**src/rtl/dmux_lane_collector_if.sv**
```systemverilog
// Bus bundle between the bit demux, the lane collector and the word consumer.
// The collector uses the slave modport; the demux/consumer side uses master.
interface dmux_lane_collector_if #(
    parameter int WIDTH = 8
);
    logic [3:0]       din;
    logic [1:0]       sel;
    logic             stb;
    logic [WIDTH-1:0] word;
    logic [1:0]       lane;
    logic             valid;
    logic             ready;
    logic             overflow;
    logic             err;

    modport master (
        output din, sel, stb, ready,
        input  word, lane, valid, overflow, err
    );

    modport slave (
        input  din, sel, stb, ready,
        output word, lane, valid, overflow, err
    );
endinterface

```
**src/rtl/dmux_lane_collector.sv**
```systemverilog
// Collects serial demux lane bits into WIDTH-bit words (LSB first), one hold slot per lane,
// round-robin onto a valid/ready output. Optional one-hot lane check: DMUX_ONEHOT_CHECK_EN.
module dmux_lane_collector #(
    parameter int WIDTH = 8
) (
    input logic                  clk,
    input logic                  rst,
    dmux_lane_collector_if.slave bus
);
    localparam int CW = (WIDTH > 1) ? $clog2(WIDTH) : 1;
    localparam logic [CW-1:0] CNT_LAST = CW'(WIDTH - 1);

    logic [WIDTH-1:0] sr        [4];
    logic [CW-1:0]    cnt       [4];
    logic [WIDTH-1:0] hold      [4];
    logic [3:0]       hold_full;
    logic [1:0]       ptr;

    logic [WIDTH-1:0] word_q;
    logic [1:0]       lane_q;
    logic             valid_q;
    logic             overflow_q;

    logic             bit_in;
    logic [WIDTH-1:0] next_word;
    logic             done;
    logic [1:0]       win;
    logic             load;
    logic             slot_free;

    assign bit_in    = bus.din[bus.sel];
    assign next_word = {bit_in, sr[bus.sel][WIDTH-1:1]};
    assign done      = bus.stb && (cnt[bus.sel] == CNT_LAST);
    assign load      = (!valid_q || bus.ready) && (|hold_full);
    // A full hold slot still accepts a new word if it empties into the output this same cycle.
    assign slot_free = !hold_full[bus.sel] || (load && (win == bus.sel));

    // First full lane scanning upward from the round-robin pointer.
    always_comb begin
        logic       found;
        logic [1:0] idx;
        win   = ptr;
        found = 1'b0;
        for (int k = 0; k < 4; k++) begin
            idx = ptr + 2'(k);
            if (!found && hold_full[idx]) begin
                win   = idx;
                found = 1'b1;
            end
        end
    end

    always_ff @(posedge clk) begin
        if (rst) begin
            // NOTE: the per-lane arrays are cleared on reset so no partial word survives it.
            for (int n = 0; n < 4; n++) begin
                sr[n]   <= '0;
                cnt[n]  <= '0;
                hold[n] <= '0;
            end
            hold_full  <= '0;
            ptr        <= '0;
            word_q     <= '0;
            lane_q     <= '0;
            valid_q    <= 1'b0;
            overflow_q <= 1'b0;
        end else begin
            if (load) begin
                word_q         <= hold[win];
                lane_q         <= win;
                valid_q        <= 1'b1;
                hold_full[win] <= 1'b0;
                ptr            <= win + 2'd1;
            end else if (valid_q && bus.ready) begin
                valid_q <= 1'b0;
            end

            if (bus.stb) begin
                sr[bus.sel] <= next_word;
                if (done) begin
                    cnt[bus.sel] <= '0;
                    if (slot_free) begin
                        hold[bus.sel] <= next_word;
                        // NOTE: this later non-blocking write overrides the clear from the load above.
                        hold_full[bus.sel] <= 1'b1;
                    end else begin
                        overflow_q <= 1'b1;
                    end
                end else begin
                    cnt[bus.sel] <= cnt[bus.sel] + CW'(1);
                end
            end
        end
    end

`ifdef DMUX_ONEHOT_CHECK_EN
    logic err_q;

    always_ff @(posedge clk) begin
        if (rst) begin
            err_q <= 1'b0;
        end else if (bus.stb && ((bus.din & ~(4'b0001 << bus.sel)) != 4'b0000)) begin
            err_q <= 1'b1;
        end
    end

    assign bus.err = err_q;
`else
    assign bus.err = 1'b0;
`endif

    assign bus.word     = word_q;
    assign bus.lane     = lane_q;
    assign bus.valid    = valid_q;
    assign bus.overflow = overflow_q;
endmodule
```
**src/flat_wrapper.sv**
```systemverilog
// flat-port wrapper written by rule: the top's interface ports become plain ports
module dmux_lane_collector_flat 
#(
    parameter int WIDTH = 8
)
  (clk, rst, bus_din, bus_sel, bus_stb, bus_ready, bus_word, bus_lane, bus_valid, bus_overflow, bus_err);
  dmux_lane_collector_if #(.WIDTH(WIDTH)) bus_i ();
  input logic clk;
  input logic rst;
  input wire logic [$bits(bus_i.din)-1:0] bus_din;
  input wire logic [$bits(bus_i.sel)-1:0] bus_sel;
  input wire logic [$bits(bus_i.stb)-1:0] bus_stb;
  input wire logic [$bits(bus_i.ready)-1:0] bus_ready;
  output wire logic [$bits(bus_i.word)-1:0] bus_word;
  output wire logic [$bits(bus_i.lane)-1:0] bus_lane;
  output wire logic [$bits(bus_i.valid)-1:0] bus_valid;
  output wire logic [$bits(bus_i.overflow)-1:0] bus_overflow;
  output wire logic [$bits(bus_i.err)-1:0] bus_err;
  assign bus_i.din = bus_din;
  assign bus_i.sel = bus_sel;
  assign bus_i.stb = bus_stb;
  assign bus_i.ready = bus_ready;
  assign bus_word = bus_i.word;
  assign bus_lane = bus_i.lane;
  assign bus_valid = bus_i.valid;
  assign bus_overflow = bus_i.overflow;
  assign bus_err = bus_i.err;
  dmux_lane_collector #(.WIDTH(WIDTH)) u_core (.clk(clk), .rst(rst), .bus(bus_i));
endmodule
```
**config.mk**
```make
export PLATFORM = ihp-sg13g2
export DESIGN_NAME = dmux_lane_collector_flat
export DESIGN_NICKNAME = d
export VERILOG_FILES = /design/src/rtl/dmux_lane_collector_if.sv /design/src/rtl/dmux_lane_collector.sv /design/src/flat_wrapper.sv
export SDC_FILE = /design/constraint.sdc
export NUM_CORES = 1
export LEC_CHECK = 0
export BUFFER_PORTS_ARGS = -buffer_cell sg13g2_buf_2
export CORE_MARGIN = 17
export CORE_UTILIZATION = 65
export CTS_BUF_LIST = sg13g2_buf_16
export DETAILED_ROUTE_END_ITERATION = 16
export PLACE_DENSITY = 0.87
export SLEW_MARGIN = 20
export SYNTH_ARGS = -nofsm -noshare
export SYNTH_HDL_FRONTEND = slang
export SYNTH_SLANG_ARGS = --single-unit
```
**constraint.sdc**
```tcl
create_clock -name clk -period 4.13 [get_ports clk]
set_input_delay 0.413 -clock clk [delete_from_list [all_inputs] [get_ports clk]]
set_output_delay 0.413 -clock clk [all_outputs]
set_load 0.01 [all_outputs]
```
==> results of run 1 <==
## worst reg2reg max path: stages, from the launching register on
cell and delay, ns:
dfrbpq_1 0.23, nor2b_2 0.12, or2_1 0.10, a221oi_1 0.65, mux2_1 0.30, o21ai_1 0.21
nand3_1 0.50, mux2_1 0.24
## metrics by stage
step / cells / power (uW) / utilization [%] / setup WS [ns]
finish: 531 / 2120 / 79.7 / 1.65
global route: 531 / 2160 / 79.7 / 1.47
CTS: 531 / 2120 / 79.7 / 1.65
detailed placement: 508 / 1260 / 73.3 / 1.75
global placement: 508 / 1260 / 73.3 / 1.83
floorplan: 493 / 1250 / - / 2.58
## kinds of logic (layout without fill, tap and decap cells)
kind of cell	after synthesis	count (layout)	share of synthesized area (%)
simple gates	153	153	16.1
flops	90	90	52.5
mux	81	81	22.2
buf+inv	39	77	4.41
compound gates	35	35	3.87
xor+xnor	4	4	0.691
other cells	2	91	0.173
## flip-flops by register name, indices dropped and copies added (netlist names)
name and count:
u_core.ptr 2, u_core.cnt 12, u_core.hold 32, u_core.hold_full 4
u_core.sr 28, u_core.bus.lane 2, u_core.bus.overflow 1, u_core.bus.valid 1
u_core.bus.word 8
## area by class of cell
class | instances | area [sq um] | area share [%]
flip-flops and latches | 90 | 4410 | 44.5
inverters | 5 | 27.2 | 0.275
multi-input cells | 273 | 3610 | 36.4
repair buffers | 49 | 394 | 3.98
clock inverters | 6 | 32.7 | 0.330
clock buffers | 17 | 771 | 7.79
tie cells | 91 | 660 | 6.67
## power by group through the flow
stage	Clock, uW	Combinational, uW	Sequential [uW]
after floorplan	0	49.3	1200
after global placement	0	60.2	1200
after detailed placement	0	61.4	1200
after CTS	868	62.7	1190
after global routing	900	71.7	1190
final	864	66.1	1190
## how the worst min path moves through the flow
stage                  startpoint            endpoint  slack [ns]  cells past startpoint
6_report       u_core.bus.word[5]  u_core.bus.word[5]        0.30                      2
5_1_grt        u_core.bus.word[0]  u_core.bus.word[0]        0.31                      2
4_1_cts        u_core.bus.word[5]  u_core.bus.word[5]        0.30                      2
3_5_place_dp     u_core.cnt[2][0]    u_core.cnt[2][0]        0.29                      2
3_3_place_gp     u_core.cnt[3][2]    u_core.cnt[3][2]        0.28                      2
2_1_floorplan    u_core.cnt[3][2]    u_core.cnt[3][2]        0.26                      2
## layer usage
layer,part of all wire (%),track usage (%),wire (um),vias to the layer above
Metal2,54,26.8,8190,1561
Metal1,-,-,-,1636
Metal5,0.47,0,71,-
Metal3,40,14.0,6000,129
Metal4,5.8,0.485,877,5
## cell usage after synthesis, types with 2 or more instances
cell type	n
dfrbpq_1	90
nor2b_1	74
mux2_1	61
nand2_1	32
buf_1	20
mux4_1	20
a21oi_1	18
o21ai_1	15
nand2b_1	14
nor2_1	11
nand3b_1	8
buf_2	6
buf_4	5
inv_1	5
nand3_1	4
buf_8	3
nor3_1	3
or2_1	2
xnor2_1	2
xor2_1	2
==> impl_metrics.csv, run 1 <==
group,metric,value,unit
outcome,status,"complete, but fails checks",
outcome,violations,"max-fanout violations",
placement,dp_hpwl,10100,um
floorplanning,die-area,21800,sq um
placement,place.port_buffers,21,
critical_path,critPathLaunch,"u_core.hold_full[2]",
floorplanning,coreArea,12400,sq um
global_routing,antenna_found_initial,0,
critical_path,r2r-end,"u_core.hold[0][1]",
critical_path,rrSetupSlack,1.65,ns
timing,fin_crit,2.48,ns
clock_tree,post-cts-setup-buffer-count,0,
synthesis,netlist_instances,404,
global_routing,grt_max_degree,17,
clock_tree,cts_tree,"built",
timing,fin_crit_sh,60.1,%
routing,drc,0,
timing,setup_viol,0,
floorplanning,n_tap_cell,0,
synthesis,yosysSeqAreaShare,52.5,%
cells_and_area,layout-drive-gt1-share,7.53,%
power,irDropWorstVdd,3.35,mV
clock_tree,cts.clk_slew.worst_paths,0.02,ns
synthesis,ys_types,29,
power,power_switching,307,uW
clock_tree,cts_max_level,4,
critical_path,crit_buf_inv,0,
global_routing,grt_pass1_vias,3478,
power,p_leak,0.231,uW
synthesis,syn-cell-area,8400,sq um
critical_path,reg2reg_depth,7,
routing,viasPerCell,6.27,
cells_and_area,stdcell_area,9900,sq um
placement,gp_congestion,0.451,
critical_path,endpoint_kind,"flop",
cells_and_area,n_fill_cell,425,
clock_tree,numCtsBuffers,17,
synthesis,ys.flop_type,"dfrbpq_1",
floorplanning,start_util,67.7,%
timing,rsz0062_at_grt,"false",
power,seq_power_share,56.1,%
placement,dpl_cell_area,9100,sq um
clock_tree,clkSinkCount,90,
routing,vias,3331,
timing,drv_slew,0,
floorplanning,io_pins,23,
cells_and_area,diodes,0,
critical_path,critPathTopFamily,"compound AO/OA/AOI/OAI gates",
timing,tightest_slew,0.825,ns
critical_path,critPathSlowestCell,"a221oi_1",
timing,holdWs,0.300,ns
routing,drtIter0Drc,243,
synthesis,syn_avg_cell_area,20.8,sq um
global_routing,grt_usage,9.92,%
clock_tree,hold_buffers,0,
critical_path,endpoint,"u_core.hold[0][1]",
critical_path,cp_num_cells,7,
critical_path,path_max_fanout,8,
floorplanning,die_h,148,um
synthesis,yosys.area.top_type,"dfrbpq_1",
clock_tree,cts-root-buf,"buf_16",
timing,fmax,0.403,GHz
critical_path,slowest_delay,0.65,ns
timing,hold_viol_final,0,
cells_and_area,syn_to_final_growth,17.9,%
power,combinationalPowerShare,3.1,%
floorplanning,die_w,148,um
synthesis,synthDominantCellAreaShare,52.5,%
routing,drt_wl_total,15100,um
power,clockPowerShare,40.8,%
critical_path,path_class,"reg -> reg",
synthesis,synthTopCellsByArea,"dfrbpq_1 (52%), mux2_1 (13%), mux4_1 (9.1%)",
critical_path,worst_ep_required_time,4.22,ns
timing,final.setup_skew,0.00463,ns
routing,dr.pass1.iters,4,
timing,relSlewSlack,67.1,%
cells_and_area,most-common-layout-cells,"dfrbpq_1 (90), tiehi (90), nor2b_1 (74)",
critical_path,path_cells,"nor2b_2 > or2_1 > a221oi_1 > mux2_1 > o21ai_1 > nand3_1 > mux2_1",
clock_tree,cts_max_path_buffers,2,
clock_tree,clk_latency,0.21,ns
job,maxCapViolations,0,
power,intPower,1810,uW
timing,finalSetupTns,0,ns
worst_hold_path,hold_path_class,"reg -> reg",
synthesis,ys_warn_count,1,
cells_and_area,layout.nets,537,
critical_path,startpoint_type,"flop",
power,swShare,14.5,%
clock_tree,ctsResizeCount,0,
synthesis,ys_ff_latch,90,
critical_path,reg2reg_from,"u_core.hold_full[2]",
global_routing,grt_overflow,0,
global_routing,grt_pass1_wl,24200,um
timing,drv_fanout,1,
routing,ant_nets,0,
floorplanning,fp-row-count,29,
critical_path,arrival,2.57,ns
power,cellPowerDensity,214,nW/um^2
critical_path,crit_top_cell,"mux2_1",
routing,routedWlPerCell,28.5,um
Note: power is estimated with default switching activity, not from simulation.
==> run 2, diff against run 1 <==
Settings changed: CORE_UTILIZATION 65 to 55, PLACE_DENSITY 0.87 to 0.78.
Clock period 4.13 ns to 2.05 ns, I/O delays scaled along.
==> run 2 against run 1 <==
Net effect:
- the run still ends with max-fanout violations unresolved
- final cell count rose by 0.94%
- first-iteration DRC count down 32%
- sequential power is 100% higher
- global-route usage is 2.5 points lower
- register-to-register slack worse by 1.4 ns
- count of clock-buffer cells in the layout is the same
- flip-flop and latch count stayed put
- total power is 100% higher
- critical endpoint is now u_core.hold[2][6]
==> impl_metrics.csv, run 2 (synthesis results as in run 1) <==
group,metric,value,unit
cells_and_area,layout-drive-gt1-share,7.65,%
placement,post-place-ws,0.274,ns
critical_path,crit_top_cell,"mux2_1",
global_routing,grt_max_degree,17,
global_routing,grt_pass1_vias,3267,
floorplanning,die-area,24800,sq um
critical_path,path_max_fanout,8,
cells_and_area,diodes,0,
outcome,violations,"max-fanout violations",
outcome,status,"complete, but fails checks",
floorplanning,start_util,56.5,%
floorplanning,fp-row-count,32,
clock_tree,cts_tree,"built",
critical_path,arrival,1.87,ns
clock_tree,clk_latency,0.21,ns
cells_and_area,layout.nets,542,
clock_tree,cts_max_path_buffers,2,
floorplanning,n_tap_cell,0,
clock_tree,ctsResizeCount,0,
clock_tree,hold_buffers,0,
critical_path,endpoint_kind,"flop",
routing,routedWlPerCell,23.7,um
global_routing,antenna_found_initial,0,
critical_path,path_cells,"nor2b_1 > or2_1 > a221oi_1 > mux2_1 > o21ai_1 > nand2b_1 > mux2_1",
clock_tree,cts_max_level,4,
global_routing,grt_usage,7.46,%
timing,drv_slew,0,
critical_path,startpoint_type,"flop",
global_routing,grt_overflow,0,
critical_path,worst_ep_required_time,2.14,ns
timing,rsz0062_at_grt,"false",
timing,finalSetupTns,0,ns
critical_path,critPathSlowestCell,"nand2b_1",
clock_tree,clkSinkCount,90,
timing,relSlewSlack,85.5,%
timing,tightest_slew,0.363,ns
global_routing,grt_pass1_wl,21000,um
floorplanning,die_w,158,um
clock_tree,cts.clk_slew.worst_paths,0.02,ns
timing,setup_slack,0.273,ns
timing,fmax,0.563,GHz
placement,dp_hpwl,9580,um
timing,fin_crit_sh,86.7,%
critical_path,r2r-end,"u_core.hold[2][6]",
timing,drv_fanout,1,
clock_tree,cts-root-buf,"buf_16",
critical_path,critPathTopFamily,"simple AND/OR/NAND/NOR gates",
timing,hold_viol_final,0,
routing,ant_nets,0,
timing,final.setup_skew,0.00572,ns
job,maxCapViolations,0,
clock_tree,post-cts-setup-buffer-count,0,
routing,vias,3063,
routing,viasPerCell,5.71,
critical_path,rrSetupSlack,0.27,ns
critical_path,crit_buf_inv,0,
power,cellPowerDensity,428,nW/um^2
routing,drt_wl_total,12700,um
worst_hold_path,worstHoldStart,"rst",
routing,drtIter0Drc,166,
critical_path,slowest_delay,0.38,ns
timing,setup_viol,0,
cells_and_area,top_register,"u_core.hold",
routing,dr.pass1.iters,4,
cells_and_area,reg_top3,"u_core.hold: 32 flops, u_core.sr: 28 flops, u_core.cnt: 12 flops",
critical_path,reg2reg_depth,7,
worst_hold_path,hold_path_class,"in -> reg",
critical_path,cp_num_cells,7,
clock_tree,numCtsBuffers,17,
floorplanning,io_pins,23,
worst_hold_path,min_path_cells,2,
routing,drc,0,
critical_path,reg2reg_from,"u_core.hold_full[0]",
cells_and_area,syn_to_final_growth,18.3,%
power,p_leak,0.375,uW
critical_path,path_class,"reg -> reg",
power,irDropWorstVdd,11.6,mV
worst_hold_path,holdPathEnd,"u_core.sr[3][1]",
cells_and_area,most-common-layout-cells,"dfrbpq_1 (90), tiehi (90), nor2b_1 (74)",
floorplanning,coreArea,14900,sq um
cells_and_area,largest_register_ffs,32,
placement,gp_congestion,0.436,
floorplanning,die_h,158,um
timing,fin_crit,1.78,ns
placement,place.port_buffers,21,
[run 2: cell count changes in the layout (fill, tap and decap cells not counted), sizes merged]
cell,change
buf,+5
[run 2: layout make-up]
cell class | instances | area, sq um
clock buffers | 17 | 771
clock inverters | 6 | 32.7
fillers | 663 | 4920
inverters | 5 | 27.2
multi-input cells | 273 | 3610
flip-flops and latches | 90 | 4410
tie cells | 91 | 660
repair buffers | 54 | 432
[run 2: worst max-delay path by stage]
stage	start	to	slack [ns]
after global placement	u_core.hold_full[2]	u_core.hold[3][3]	0.34
after CTS	u_core.hold_full[0]	u_core.hold[2][4]	0.25
final	u_core.hold_full[0]	u_core.hold[2][6]	0.27
after detailed placement	u_core.hold_full[0]	u_core.hold[2][4]	0.27
after floorplan	u_core.hold_full[2]	u_core.hold[0][3]	0.57
after global routing	u_core.hold_full[2]	u_core.hold[2][4]	0.08
[run 2: metrics by stage]
stage | utilization [%] | hold WS, ns | total power (uW) | cells | instance area [sq um]
final | 66.9 | 0.179 | 4260 | 536 | 9940
after global routing | 66.9 | 0.178 | 4360 | 536 | 9940
after CTS | 66.9 | 0.173 | 4280 | 536 | 9940
after detailed placement | 61.5 | 0.290 | 2540 | 513 | 9140
after global placement | 61.5 | 0.280 | 2540 | 513 | 9140
after floorplan | - | 0.262 | 2510 | 493 | 9050
[run 2: report_power, final]
group          internal [uW]  switching [uW]
logic                   55.2            71.1
registers               2390            3.65
clock network           1200             529
total                   3650             604
[run 2: worst reg2reg max path: stages, from the launching register on]
cell	delay, ns
dfrbpq_1	0.22
nor2b_1	0.10
or2_1	0.11
a221oi_1	0.20
mux2_1	0.21
o21ai_1	0.21
nand2b_1	0.38
mux2_1	0.22
[run 2: per-layer routing]
metal,vias up,global-route usage (%),wire length (um)
Metal5,-,0,0
Metal4,0,0.0552,262
Metal3,44,11.2,5320
Metal2,1373,19.6,7100
Metal1,1646,-,-
